<file path="src/rtl/sc_pkg.sv">
// Shared constants, FSM state type and RNG step function for the stochastic
// number generator blocks.
package sc_pkg;

    localparam int unsigned SC_WIDTH   = 8;
    localparam logic [7:0]  SEED_X_DEF = 8'h01;
    localparam logic [7:0]  SEED_Y_DEF = 8'hA5;
    // Taps r[7], r[5], r[4], r[3]: x^8+x^6+x^5+x^4+1
    localparam logic [7:0]  TAP_MASK   = 8'hB8;

    typedef enum logic [1:0] {
        IDLE = 2'd0,
        RUN  = 2'd1,
        DONE = 2'd2
    } sc_state_e;

    // LFSR step with the all-zero state spliced in, giving a full 256-state period.
    function automatic logic [7:0] rng_next(input logic [7:0] r);
        logic fb;
        fb = (^(r & TAP_MASK)) ^ (r[6:0] == 7'd0);
        return {r[6:0], fb};
    endfunction

endpackage

</file>
<file path="src/rtl/sc_pair_sng_if.sv">
// Request/stream bundle between the stream-pair generator and its user.
interface sc_pair_sng_if
    import sc_pkg::*;
#(
    parameter int unsigned WIDTH = SC_WIDTH
);
    logic             start;
    logic [WIDTH-1:0] px;
    logic [WIDTH-1:0] py;
    logic             corr;
    logic             busy;
    logic             bs_valid;
    logic             x;
    logic             y;
    logic             done;

    modport master (
        output start, px, py, corr,
        input  busy, bs_valid, x, y, done
    );

    modport slave (
        input  start, px, py, corr,
        output busy, bs_valid, x, y, done
    );
endinterface

</file>
<file path="src/rtl/sc_debruijn_rng.sv">
// 8-bit de Bruijn sequence generator; load restarts from SEED, en steps once.
module sc_debruijn_rng
    import sc_pkg::*;
#(
    parameter logic [7:0] SEED = SEED_X_DEF
) (
    input  logic       clk,
    input  logic       rst_n,
    input  logic       load,
    input  logic       en,
    output logic [7:0] r
);

    always_ff @(posedge clk) begin
        if (!rst_n) begin
            r <= SEED;
        end else if (load) begin
            r <= SEED;
        end else if (en) begin
            r <= rng_next(r);
        end
    end

endmodule

</file>
<file path="src/rtl/sc_pair_sng.sv">
// Dual stochastic number generator: turns px/py into a pair of 2^WIDTH-bit
// serial bitstreams, either sharing one RNG (correlated) or using two.
module sc_pair_sng
    import sc_pkg::*;
#(
    parameter int unsigned WIDTH  = SC_WIDTH,
    parameter logic [7:0]  SEED_X = SEED_X_DEF,
    parameter logic [7:0]  SEED_Y = SEED_Y_DEF
) (
    input  logic         clk,
    input  logic         rst_n,
    sc_pair_sng_if.slave bus
);

    localparam int unsigned     CNT_W = WIDTH + 1;
    localparam logic [CNT_W-1:0] N    = {1'b1, {WIDTH{1'b0}}};

    sc_state_e        state_q, state_d;
    logic [CNT_W-1:0] cnt_q, cnt_d;
    logic [WIDTH-1:0] px_q, py_q;
    logic             corr_q;
    logic             valid_q, valid_d;
    logic             x_q, x_d;
    logic             y_q, y_d;
    logic             done_q, done_d;
    logic             accept_c;
    logic             adv_c;
    logic [7:0]       rng_x;
    logic [7:0]       rng_y;
    logic [7:0]       rng_y_sel;

    sc_debruijn_rng #(.SEED(SEED_X)) u_rng_x (
        .clk   (clk),
        .rst_n (rst_n),
        .load  (accept_c),
        .en    (adv_c),
        .r     (rng_x)
    );

    sc_debruijn_rng #(.SEED(SEED_Y)) u_rng_y (
        .clk   (clk),
        .rst_n (rst_n),
        .load  (accept_c),
        .en    (adv_c),
        .r     (rng_y)
    );

    assign rng_y_sel = corr_q ? rng_x : rng_y;

    always_ff @(posedge clk) begin
        if (!rst_n) begin
            state_q <= IDLE;
        end else begin
            state_q <= state_d;
        end
    end

    // Next state, RNG control and next values of the registered outputs.
    always_comb begin
        state_d  = state_q;
        cnt_d    = cnt_q;
        accept_c = 1'b0;
        adv_c    = 1'b0;
        valid_d  = 1'b0;
        x_d      = 1'b0;
        y_d      = 1'b0;
        done_d   = 1'b0;
        case (state_q)
            IDLE: begin
                if (bus.start) begin
                    accept_c = 1'b1;
                    cnt_d    = '0;
                    state_d  = RUN;
                end
            end
            RUN: begin
                valid_d = 1'b1;
                x_d     = (WIDTH'(rng_x) < px_q);
                y_d     = (WIDTH'(rng_y_sel) < py_q);
                adv_c   = 1'b1;
                cnt_d   = cnt_q + CNT_W'(1);
                if (cnt_d == N) begin
                    state_d = DONE;
                end
            end
            DONE: begin
                done_d  = 1'b1;
                state_d = IDLE;
            end
            default: begin
                state_d = IDLE;
            end
        endcase
    end

    // Datapath registers; inputs are captured only on the accepting edge.
    always_ff @(posedge clk) begin
        if (!rst_n) begin
            cnt_q   <= '0;
            px_q    <= '0;
            py_q    <= '0;
            corr_q  <= 1'b0;
            valid_q <= 1'b0;
            x_q     <= 1'b0;
            y_q     <= 1'b0;
            done_q  <= 1'b0;
        end else begin
            cnt_q   <= cnt_d;
            valid_q <= valid_d;
            x_q     <= x_d;
            y_q     <= y_d;
            done_q  <= done_d;
            if (accept_c) begin
                px_q   <= bus.px;
                py_q   <= bus.py;
                corr_q <= bus.corr;
            end
        end
    end

    assign bus.busy     = valid_q;
    assign bus.bs_valid = valid_q;
    assign bus.x        = x_q;
    assign bus.y        = y_q;
    assign bus.done     = done_q;

endmodule

</file>
<file path="src/flat_wrapper.sv">
// flat-port wrapper written by rule: the top's interface ports become plain ports
module sc_pair_sng_flat import sc_pkg::*;
#(
    parameter int unsigned WIDTH  = SC_WIDTH,
    parameter logic [7:0]  SEED_X = SEED_X_DEF,
    parameter logic [7:0]  SEED_Y = SEED_Y_DEF
)
  (clk, rst_n, bus_start, bus_px, bus_py, bus_corr, bus_busy, bus_bs_valid, bus_x, bus_y, bus_done);
  sc_pair_sng_if #(.WIDTH(WIDTH)) bus_i ();
  input  logic clk;
  input  logic rst_n;
  input wire logic [$bits(bus_i.start)-1:0] bus_start;
  input wire logic [$bits(bus_i.px)-1:0] bus_px;
  input wire logic [$bits(bus_i.py)-1:0] bus_py;
  input wire logic [$bits(bus_i.corr)-1:0] bus_corr;
  output wire logic [$bits(bus_i.busy)-1:0] bus_busy;
  output wire logic [$bits(bus_i.bs_valid)-1:0] bus_bs_valid;
  output wire logic [$bits(bus_i.x)-1:0] bus_x;
  output wire logic [$bits(bus_i.y)-1:0] bus_y;
  output wire logic [$bits(bus_i.done)-1:0] bus_done;
  assign bus_i.start = bus_start;
  assign bus_i.px = bus_px;
  assign bus_i.py = bus_py;
  assign bus_i.corr = bus_corr;
  assign bus_busy = bus_i.busy;
  assign bus_bs_valid = bus_i.bs_valid;
  assign bus_x = bus_i.x;
  assign bus_y = bus_i.y;
  assign bus_done = bus_i.done;
  sc_pair_sng #(.WIDTH(WIDTH), .SEED_X(SEED_X), .SEED_Y(SEED_Y)) u_core (.clk(clk), .rst_n(rst_n), .bus(bus_i));
endmodule
</file>
<file path="config.mk">
export PLATFORM = ihp-sg13g2
export DESIGN_NAME = sc_pair_sng_flat
export DESIGN_NICKNAME = d
export VERILOG_FILES = /design/src/rtl/sc_pkg.sv /design/src/rtl/sc_pair_sng_if.sv /design/src/rtl/sc_debruijn_rng.sv /design/src/rtl/sc_pair_sng.sv /design/src/flat_wrapper.sv
export SDC_FILE = /design/constraint.sdc
export NUM_CORES = 1
export LEC_CHECK = 0
export BUFFER_PORTS_ARGS = -buffer_cell sg13g2_buf_2
export CAP_MARGIN = 20
export CELL_PAD_IN_SITES_DETAIL_PLACEMENT = 1
export CELL_PAD_IN_SITES_GLOBAL_PLACEMENT = 1
export CORE_MARGIN = 20
export CORE_UTILIZATION = 48
export CTS_BUF_LIST = sg13g2_buf_4 sg13g2_buf_8
export DETAILED_ROUTE_END_ITERATION = 6
export PLACE_DENSITY_LB_ADDON = 0.2
export SLEW_MARGIN = 20
export SYNTH_ARGS = -nofsm -noshare
export SYNTH_HDL_FRONTEND = slang
export SYNTH_SLANG_ARGS = --single-unit
</file>
<file path="constraint.sdc">
create_clock -name clk -period 1.3 [get_ports clk]
set_input_delay 0.13 -clock clk [delete_from_list [all_inputs] [get_ports clk]]
set_output_delay 0.13 -clock clk [all_outputs]
set_load 0.05 [all_outputs]
</file>
# == After elaboration in Yosys (flattened, before gate mapping) ==
# Cells that the tools add are included.
# word_totals
register_bits,48
inputBits,20
out_inout_bits,5
# classes
add_sub_neg,1
magnitude_cmp,2
n_eq_ne,5
muxes,10
bitwise,3
n_reduce_logical,10
# ops
cell,count
$pmux 9 s2,1
$lt 8x8->1,2
$reduce_xor 8->1,2
$logic_not 7->1,2
$add 9x1->9 const B,1
$eq 9x9->1 const B,1
$mux 9,1
$mux 8,1
$reduce_and 2->1,3
$mux 1,4
$mux 2,2
$pmux 2 s2,1
$eq 2x1->1 const B,1
$eq 2x2->1 const B,1
$logic_not 2->1,1
$ne 2x1->1 const B,1
$ne 2x2->1 const B,1
$reduce_bool 2->1,1
$reduce_or 2->1,1
$xor 1x1->1,2
$not 1->1,1

# == Logic depth before layout (Yosys ltp) ==
# Gate-level depths: netlist (run 1).
# logic_depth
ltp_word,4
depth_mapped,6
ltp_nobuf,5

# == Cells and area by module ==
# From an unflattened synthesis (run 1), not the netlist that was laid out.
# hier_totals
cells_unflattened,272
area_unflattened_um2,4481.4
# modules_own_cells
module,instances,cells_per_inst,area_each_um2,seq_area_each_um2
sc_pair_sng,1,190,3071.6,1567.6
sc_debruijn_rng at u_core.u_rng_y,1,42,718.5,391.9
sc_debruijn_rng at u_core.u_rng_x,1,40,691.3,391.9

# == Least setup slack after synthesis (run 1) ==
# OpenSTA, ideal clock, no wires.
# synth_timing
kind,reg-to-reg
from,register u_core.cnt_q[0]
to,register u_core.cnt_q[8]
setup_time_ns,0.122
arrival_ns,0.886
path_slack_ns,0.292
stages_incl_launch_ff,7
path_buffers,1
period_less_slack_ns,1.008
path_cell_list,dfrbpq_1 > and3_1 > buf_8 > and4_2 > nand4_1 > nand3_1 > o21ai_1
# synth_between
elab_chain_cells,2
# synth_rtl
element,line,source
"start, declared",sc_pair_sng.sv:19,"logic [CNT_W-1:0] cnt_q, cnt_d;"
"start signal, assigned",sc_pair_sng.sv:108,cnt_q <= cnt_d;
$add 9x1->9,sc_pair_sng.sv:81,cnt_d = cnt_q + CNT_W'(1);
$pmux 9 s2,sc_pair_sng.sv:68,case (state_q)
# No other way between the ends.
# A chain may end at the register's enable or synchronous reset.

# == Worst setup path in the final report (run 1) ==
# layout_timing
from,register u_core.state_q[0]
to,register u_core.u_rng_y.r[6]
# layout_between
elab_chain_cells,3
# layout_rtl
element,line,source
"start, declared",sc_pair_sng.sv:18,"sc_state_e state_q, state_d;"
"start signal, assigned",sc_pair_sng.sv:54,state_q <= state_d;
$logic_not 2->1,sc_pair_sng.sv:68,
$mux 1,sc_pair_sng.sv:68,
$reduce_or 2->1 (no line),-,
"end signal, assigned",sc_debruijn_rng.sv:20,r <= rng_next(r);
"end, declared",sc_debruijn_rng.sv:11,output logic [7:0] r
# Parallel ways exist; a longest one is shown, timed or not.

==> results of run 1 <==
## flip-flops by register name (all words and copies together), names as in the netlist, 2 cells and up
| name | cells |
|---|---|
| u_core.state_q | 2 |
| u_core.u_rng_x.r | 8 |
| u_core.px_q | 8 |
| u_core.py_q | 8 |
| u_core.cnt_q | 9 |
| u_core.u_rng_y.r | 8 |
## worst register-to-register path, stage delays in order (launching register included)
cell      delay [ns]
dfrbpq_1        0.27
nor2b_1         0.19
buf_1           0.16
buf_1           0.18
nand2_1         0.09
a21oi_1         0.08
## worst max-delay path by stage
stage                                endpoint  slack (ns)              start  cells past startpoint
after floorplan               u_core.cnt_q[8]        0.29    u_core.cnt_q[0]                      6
after global placement    u_core.u_rng_y.r[1]        0.24  u_core.state_q[0]                      5
after detailed placement         u_core.bus.y        0.21      u_core.corr_q                      6
after CTS                        u_core.bus.y        0.20      u_core.corr_q                      6
after global routing      u_core.u_rng_y.r[4]        0.09  u_core.state_q[0]                      5
final                     u_core.u_rng_y.r[6]        0.21  u_core.state_q[0]                      5
## area by class of cell
type / count / area [um2]
Clock buffer: 9 / 130.6
Sequential cell: 48 / 2351
Timing Repair Buffer: 40 / 366.5
Inverter: 32 / 174.2
Multi-Input combinational cell: 189 / 1811
Tie cell: 48 / 348.4
Fill cell: 596 / 3527
## where the power goes
part / internal (mW) / switching [mW] / total, mW
clock: 0.254 / 0.309 / 0.564
sequential: 2.07 / 0.0465 / 2.11
combinational: 0.121 / 0.169 / 0.290
total: 2.44 / 0.524 / 2.97
## cells in the mapped netlist (all sizes together), types with 2 or more instances
| library cell | number | area share, % |
|---|---|---|
| and2 | 5 | 1.0 |
| nor2 | 16 | 2.6 |
| xnor2 | 2 | 0.65 |
| nand2b | 12 | 2.4 |
| or2 | 3 | 0.61 |
| mux2 | 7 | 2.8 |
| nand4 | 7 | 1.7 |
| o21ai | 17 | 3.4 |
| nor4 | 5 | 1.2 |
| nor3 | 2 | 0.57 |
| dfrbpq | 48 | 53 |
| a221oi | 2 | 0.65 |
| nand3 | 11 | 2.2 |
| inv | 32 | 3.9 |
| a21oi | 21 | 4.3 |
| nand2 | 36 | 5.9 |
| a22oi | 24 | 5.8 |
| nor2b | 12 | 2.4 |
| a21o | 3 | 0.85 |
| buf | 14 | 2.9 |
## cell families after synthesis
kind of cell	synth area share [%]
other	0.1623
AND/OR/NAND/NOR	21.95
multiplexers	2.840
XOR/XNOR	0.6492
AO/OA/AOI/OAI	15.03
flip-flops	52.59
buffers and inverters	6.776
## metal layers
metal | wire length [um] | up-vias | global-route usage, %
Metal1 | - | 1118 | -
Metal2 | 4556 | 898 | 15.80
Metal3 | 3383 | 19 | 9.356
Metal4 | 67 | 0 | 0
Metal5 | 0 | - | 0
==> results.toml, run 1 <==
[place]
dpl_cell_area_um2 = 5051
place_ws_ns = 0.2116
placed_cells = 357
gp_congestion = 0.4612
hpwl_mm = 6.333
portBuffers = 24

[clock_tree]
cts_setup_buffers = 0
cts_sinks = 48
htreeDepth = 3
cts_root_buffer = "buf_4"
clk_pin_slew_worst_paths_ns = 0.05
clock_latency_ns = 0.23
clock_path_buffers = 2
ctsResizeCount = 0
postCtsHoldBufs = 0
cts_tree = "done"
cts_buffers = 9

[setup_path]
path_common_cell = "buf_1"
cp_num_buf_inv = 2
max_stage_delay_ns = 0.27
r2r_end = "u_core.u_rng_y.r[6]"
cp.required_ns = 1.40
worstReg2RegStart = "u_core.state_q[0]"
slowest_stage = "dfrbpq_1"
worst_ep_arrival_time_ns = 1.19
regToRegSetupSlack_ns = 0.21
start_kind = "flop"
path_class = "flop to flop"
rr_worst_depth = 5
crit_path_end_kind = "flop"
crit_chain = "nor2b_1 -> buf_1 -> buf_1 -> nand2_1 -> a21oi_1"
crit_family = "buffers and inverters"
crit_fanout = 8

[run]
drv_cap = 0

[synth]
ys_seq_elements = 48
netlist_instances = 284
yosysUniqueCellTypes = 30
syn_area_um2 = 4472
syn_avg_cell_area_um2 = 15.75
synth_ff_type = "dfrbpq_1"
yosysWarnings = 1
ys_seq_area_share_pct = 52.59

[drt]
wire_per_inst_um = 21.88
drt.antenna.violating_nets = 0
vias = 2035
routed_wl_mm = 8.007
first_iter_violations = 105
avgViaCountPerCell = 5.560
route.detailed.drc = 0
dr.pass1.iters = 4

[cells_and_area]
drive_above_1_share_pct = 10.93
final_cells = 366
fin_area_um2 = 5182
final_core_util_pct = 59.50
layout_common_cells = "dfrbpq_1 (48), tiehi (48), nand2_1 (35)"
nNetsFinal = 388
syn2layout_area_growth_pct = 15.86
num_antenna_cells = 0

[worst_hold_path]
hp-class = "input port to flop"
hold_end = "u_core.px_q[5]"
min_from = "bus_px[5]"
whs_path_depth = 3

[global_route]
grt_pass1_vias = 2056
grt_max_degree = 9
grt_usage_pct = 6.099
grt_overflow = 0
antenna_found_initial = 0
grt_pass1_wl_mm = 12.52

[timing]
fmax_mhz = 916.2
tightest_slew_ns = 0.2377
finClkSkew_ns = 0.003567
setup_tns_ns = 0
drv_fanout = 0
hold_ws_ns = 0.07042
final-setup-viol-count = 0
max_slew_margin_pct = 90.52
worst_slack_ns = 0.2085
rsz0062_at_grt = "false"
min_period_ns = 1.091
hold_violations = 0
fin_crit_sh_pct = 83.96
report.final.slew_viol_count = 0

[floorplanning]
die_x_um = 136.5
core_area_um2 = 8709
io_pins = 25
die_y_um = 136.5
initial_core_util_pct = 51.35
row_count = 24
nWellTaps = 0
fp.dieArea_um2 = 18640

[power]
max-vdd-ir-drop_mv = 5.718
leakage_nw = 204.9
power.density_nw_per_um2 = 572.4
power.total_mw = 2.966

[status]
status = "finished, final reports clean"
Note: power is estimated with default switching activity, not from simulation.
==> run 2: changes to the inputs <==
--- a/config.mk
+++ b/config.mk
@@ -5,12 +5,13 @@
 export SDC_FILE = /design/constraint.sdc
 export NUM_CORES = 1
 export LEC_CHECK = 0
+export ABC_AREA = 1
 export BUFFER_PORTS_ARGS = -buffer_cell sg13g2_buf_2
 export CAP_MARGIN = 20
 export CELL_PAD_IN_SITES_DETAIL_PLACEMENT = 1
 export CELL_PAD_IN_SITES_GLOBAL_PLACEMENT = 1
 export CORE_MARGIN = 20
-export CORE_UTILIZATION = 48
+export CORE_UTILIZATION = 43
 export CTS_BUF_LIST = sg13g2_buf_4 sg13g2_buf_8
 export DETAILED_ROUTE_END_ITERATION = 6
 export PLACE_DENSITY_LB_ADDON = 0.2
==> constraint.sdc (replaced) <==
create_clock -name clk -period 0.9 [get_ports clk]
set_input_delay 0.09 -clock clk [delete_from_list [all_inputs] [get_ports clk]]
set_output_delay 0.09 -clock clk [all_outputs]
set_load 0.05 [all_outputs]
==> results.toml, run 2 <==
[floorplanning]
die_x_um = 141.5
io_pins = 25
initial_core_util_pct = 44.53
fp.dieArea_um2 = 20030
core_area_um2 = 9954
row_count = 26
die_y_um = 141.5
nWellTaps = 0

[cells_and_area]
drive_above_1_share_pct = 29.46
largest_reg_flops = 9
largest-register = "u_core.cnt_q"
final_cells = 448
fin_area_um2 = 6134
nNetsFinal = 463
syn2layout_area_growth_pct = 38.40
num_antenna_cells = 0
final_common_cell = "tiehi"
layout_common_cells = "tiehi (48), buf_1 (40), inv_1 (38), dfrbpq_1 (38), nand2_1 (35)"

[clock_tree]
cts_tree = "done"
htreeDepth = 3
clk_pin_slew_worst_paths_ns = 0.05
cts_sinks = 48
clock_latency_ns = 0.23
clock_path_buffers = 2
cts_buffers = 9
cts_root_buffer = "buf_4"

[run]
drv_cap = 0

[synth]
yosys-top-cells-area = "dfrbpq_1 (53%), nand2_1 (10%), nor2_1 (6.4%)"
syn_area_um2 = 4433
yosysWarnings = 1
syn_avg_cell_area_um2 = 14.58
post-synth-top-count-cell = "nand2_1"
netlist_top_cells_count = "nand2_1 (63), dfrbpq_1 (48), nor2_1 (39)"
synth_ff_type = "dfrbpq_1"
yosysUniqueCellTypes = 27
ys_seq_area_share_pct = 53.05
ys_seq_elements = 48
netlist_instances = 304
synth_top_area_cell = "dfrbpq_1"
synth_top_cell_area_share_pct = 53.05

[timing]
max_slew_margin_pct = 93.55
rsz0062_at_grt = "true"
fmax_mhz = 993.7
final-setup-viol-count = 6
fin_crit_sh_pct = 111.8
min_period_ns = 1.006
finClkSkew_ns = 0.006235
tightest_slew_ns = 0.1618
hold_violations = 0
drv_fanout = 0
worst_slack_ns = -0.1063
report.final.slew_viol_count = 0

[place]
placed_cells = 413
hpwl_mm = 6.646
portBuffers = 24
gp_congestion = 0.4822
dpl_cell_area_um2 = 5365

[global_route]
antenna_found_initial = 0
grt_pass1_vias = 2270
grt_usage_pct = 6.200
grt_pass1_wl_mm = 13.85
grt_overflow = 0
grt_max_degree = 9

[setup_path]
crit_chain = "nand2_2 -> nor2b_2 -> nand2_2 -> nor2b_2 -> nand2_2 -> nor2b_2 -> nand2_2 -> nor2_2 -> inv_2 -> a21o_1"
start_kind = "flop"
cp.required_ns = 1.02
crit_path_end_kind = "flop"
path_common_cell = "nand2_2"
max_stage_delay_ns = 0.20
crit_fanout = 2
path_class = "flop to flop"
slowest_stage = "dfrbpq_2"
worst_ep_arrival_time_ns = 1.13

[power]
power_frac_comb_pct = 13.8
p_int_mw = 3.669
leakage_nw = 224.3
p_seq_share_pct = 66.6
switchingPower_uw = 897.0
power.density_nw_per_um2 = 744.3
netSwitchingFraction_pct = 19.65
max-vdd-ir-drop_mv = 7.947
clockPowerShare_pct = 19.7

[drt]
routed_wl_mm = 9.357
route.detailed.drc = 0
avgViaCountPerCell = 5.071
wire_per_inst_um = 20.89
first_iter_violations = 122
dr.pass1.iters = 4
drt.antenna.violating_nets = 0
vias = 2272

[worst_hold_path]
hp-class = "input port to flop"

[status]
status = "finished, violations left"
violations = "negative setup slack"
## run 2: logic make-up after synthesis
group,share of synthesized area (%)
and+or+nand+nor,25.13
AOI/OAI and AO/OA,12.93
buffers and inverters,6.754
DFF,53.05
xor gates and xnor gates,1.965
other,0.1637
## run 2: through the flow
stage / hold slack, ns / setup WS (ns) / utilization, % / power (mW) / setup TNS, ns
2_1_floorplan: 0.1771 / -0.06234 / - / 3.347 / -0.1276
3_3_place_gp: 0.2538 / -0.07866 / 53.90 / 3.529 / -0.1113
3_5_place_dp: 0.2615 / -0.08631 / 53.90 / 3.545 / -0.3463
4_1_cts: 0.008180 / -0.07362 / 56.33 / 4.444 / -0.2480
5_1_grt: -0.01263 / -0.1815 / 61.63 / 4.742 / -1.815
6_report: 0.01179 / -0.1063 / 61.63 / 4.566 / -0.4329
## run 2: worst max-delay path, delay by kind of cell (launching register included)
kind	cells	cell delay, ns
AO/OA/AOI/OAI	1	0.11
flip-flops	1	0.20
buffers and inverters	1	0.04
AND/OR/NAND/NOR	8	0.56
## run 2: power groups by stage
stage          registers (mW)  logic [mW]  clock network, mW
6_report                 3.04       0.628              0.897
5_1_grt                  3.04       0.687               1.01
4_1_cts                  3.03       0.487              0.927
3_5_place_dp             3.07       0.476                  0
3_3_place_gp             3.07       0.461                  0
2_1_floorplan            3.07       0.279                  0
## run 2: routing by layer
| metal | routed length (um) | up-vias | part of all wire [%] | global-route usage (%) |
|---|---|---|---|---|
| Metal5 | 0 | - | 0 | 0 |
| Metal4 | 167 | 0 | 1.8 | 0 |
| Metal3 | 3595 | 35 | 38 | 9.115 |
| Metal2 | 5594 | 995 | 60 | 16.64 |
| Metal1 | - | 1242 | - | - |
## run 2: final timing paths
path	cells after the start	startpoint	slack [ns]	to
setup / recovery	10	u_core.cnt_q[1]	-0.11	u_core.state_q[0]
hold / removal	3	bus_py[0]	0.01	u_core.py_q[0]
setup reg to reg	10	u_core.cnt_q[1]	-0.11	u_core.state_q[0]
hold reg to reg	2	u_core.cnt_q[3]	0.31	u_core.cnt_q[3]
## run 2: layout make-up
cell class	count	area, um2
clock inverter	7	38.10
timing repair buffer	90	1016
inverter	41	248.6
multi-input combinational	205	1983
clock buffer	9	130.6
tie	48	348.4
fill	702	3819
sequential	48	2370
## run 2: repair_timing
item,in CTS,in global routing
pin swaps,7,12
gates resized for setup,14,71
endpoints found under the setup margin,31,39
hold buffers,0,7
setup buffers,6,11
endpoints found under the hold margin,0,7
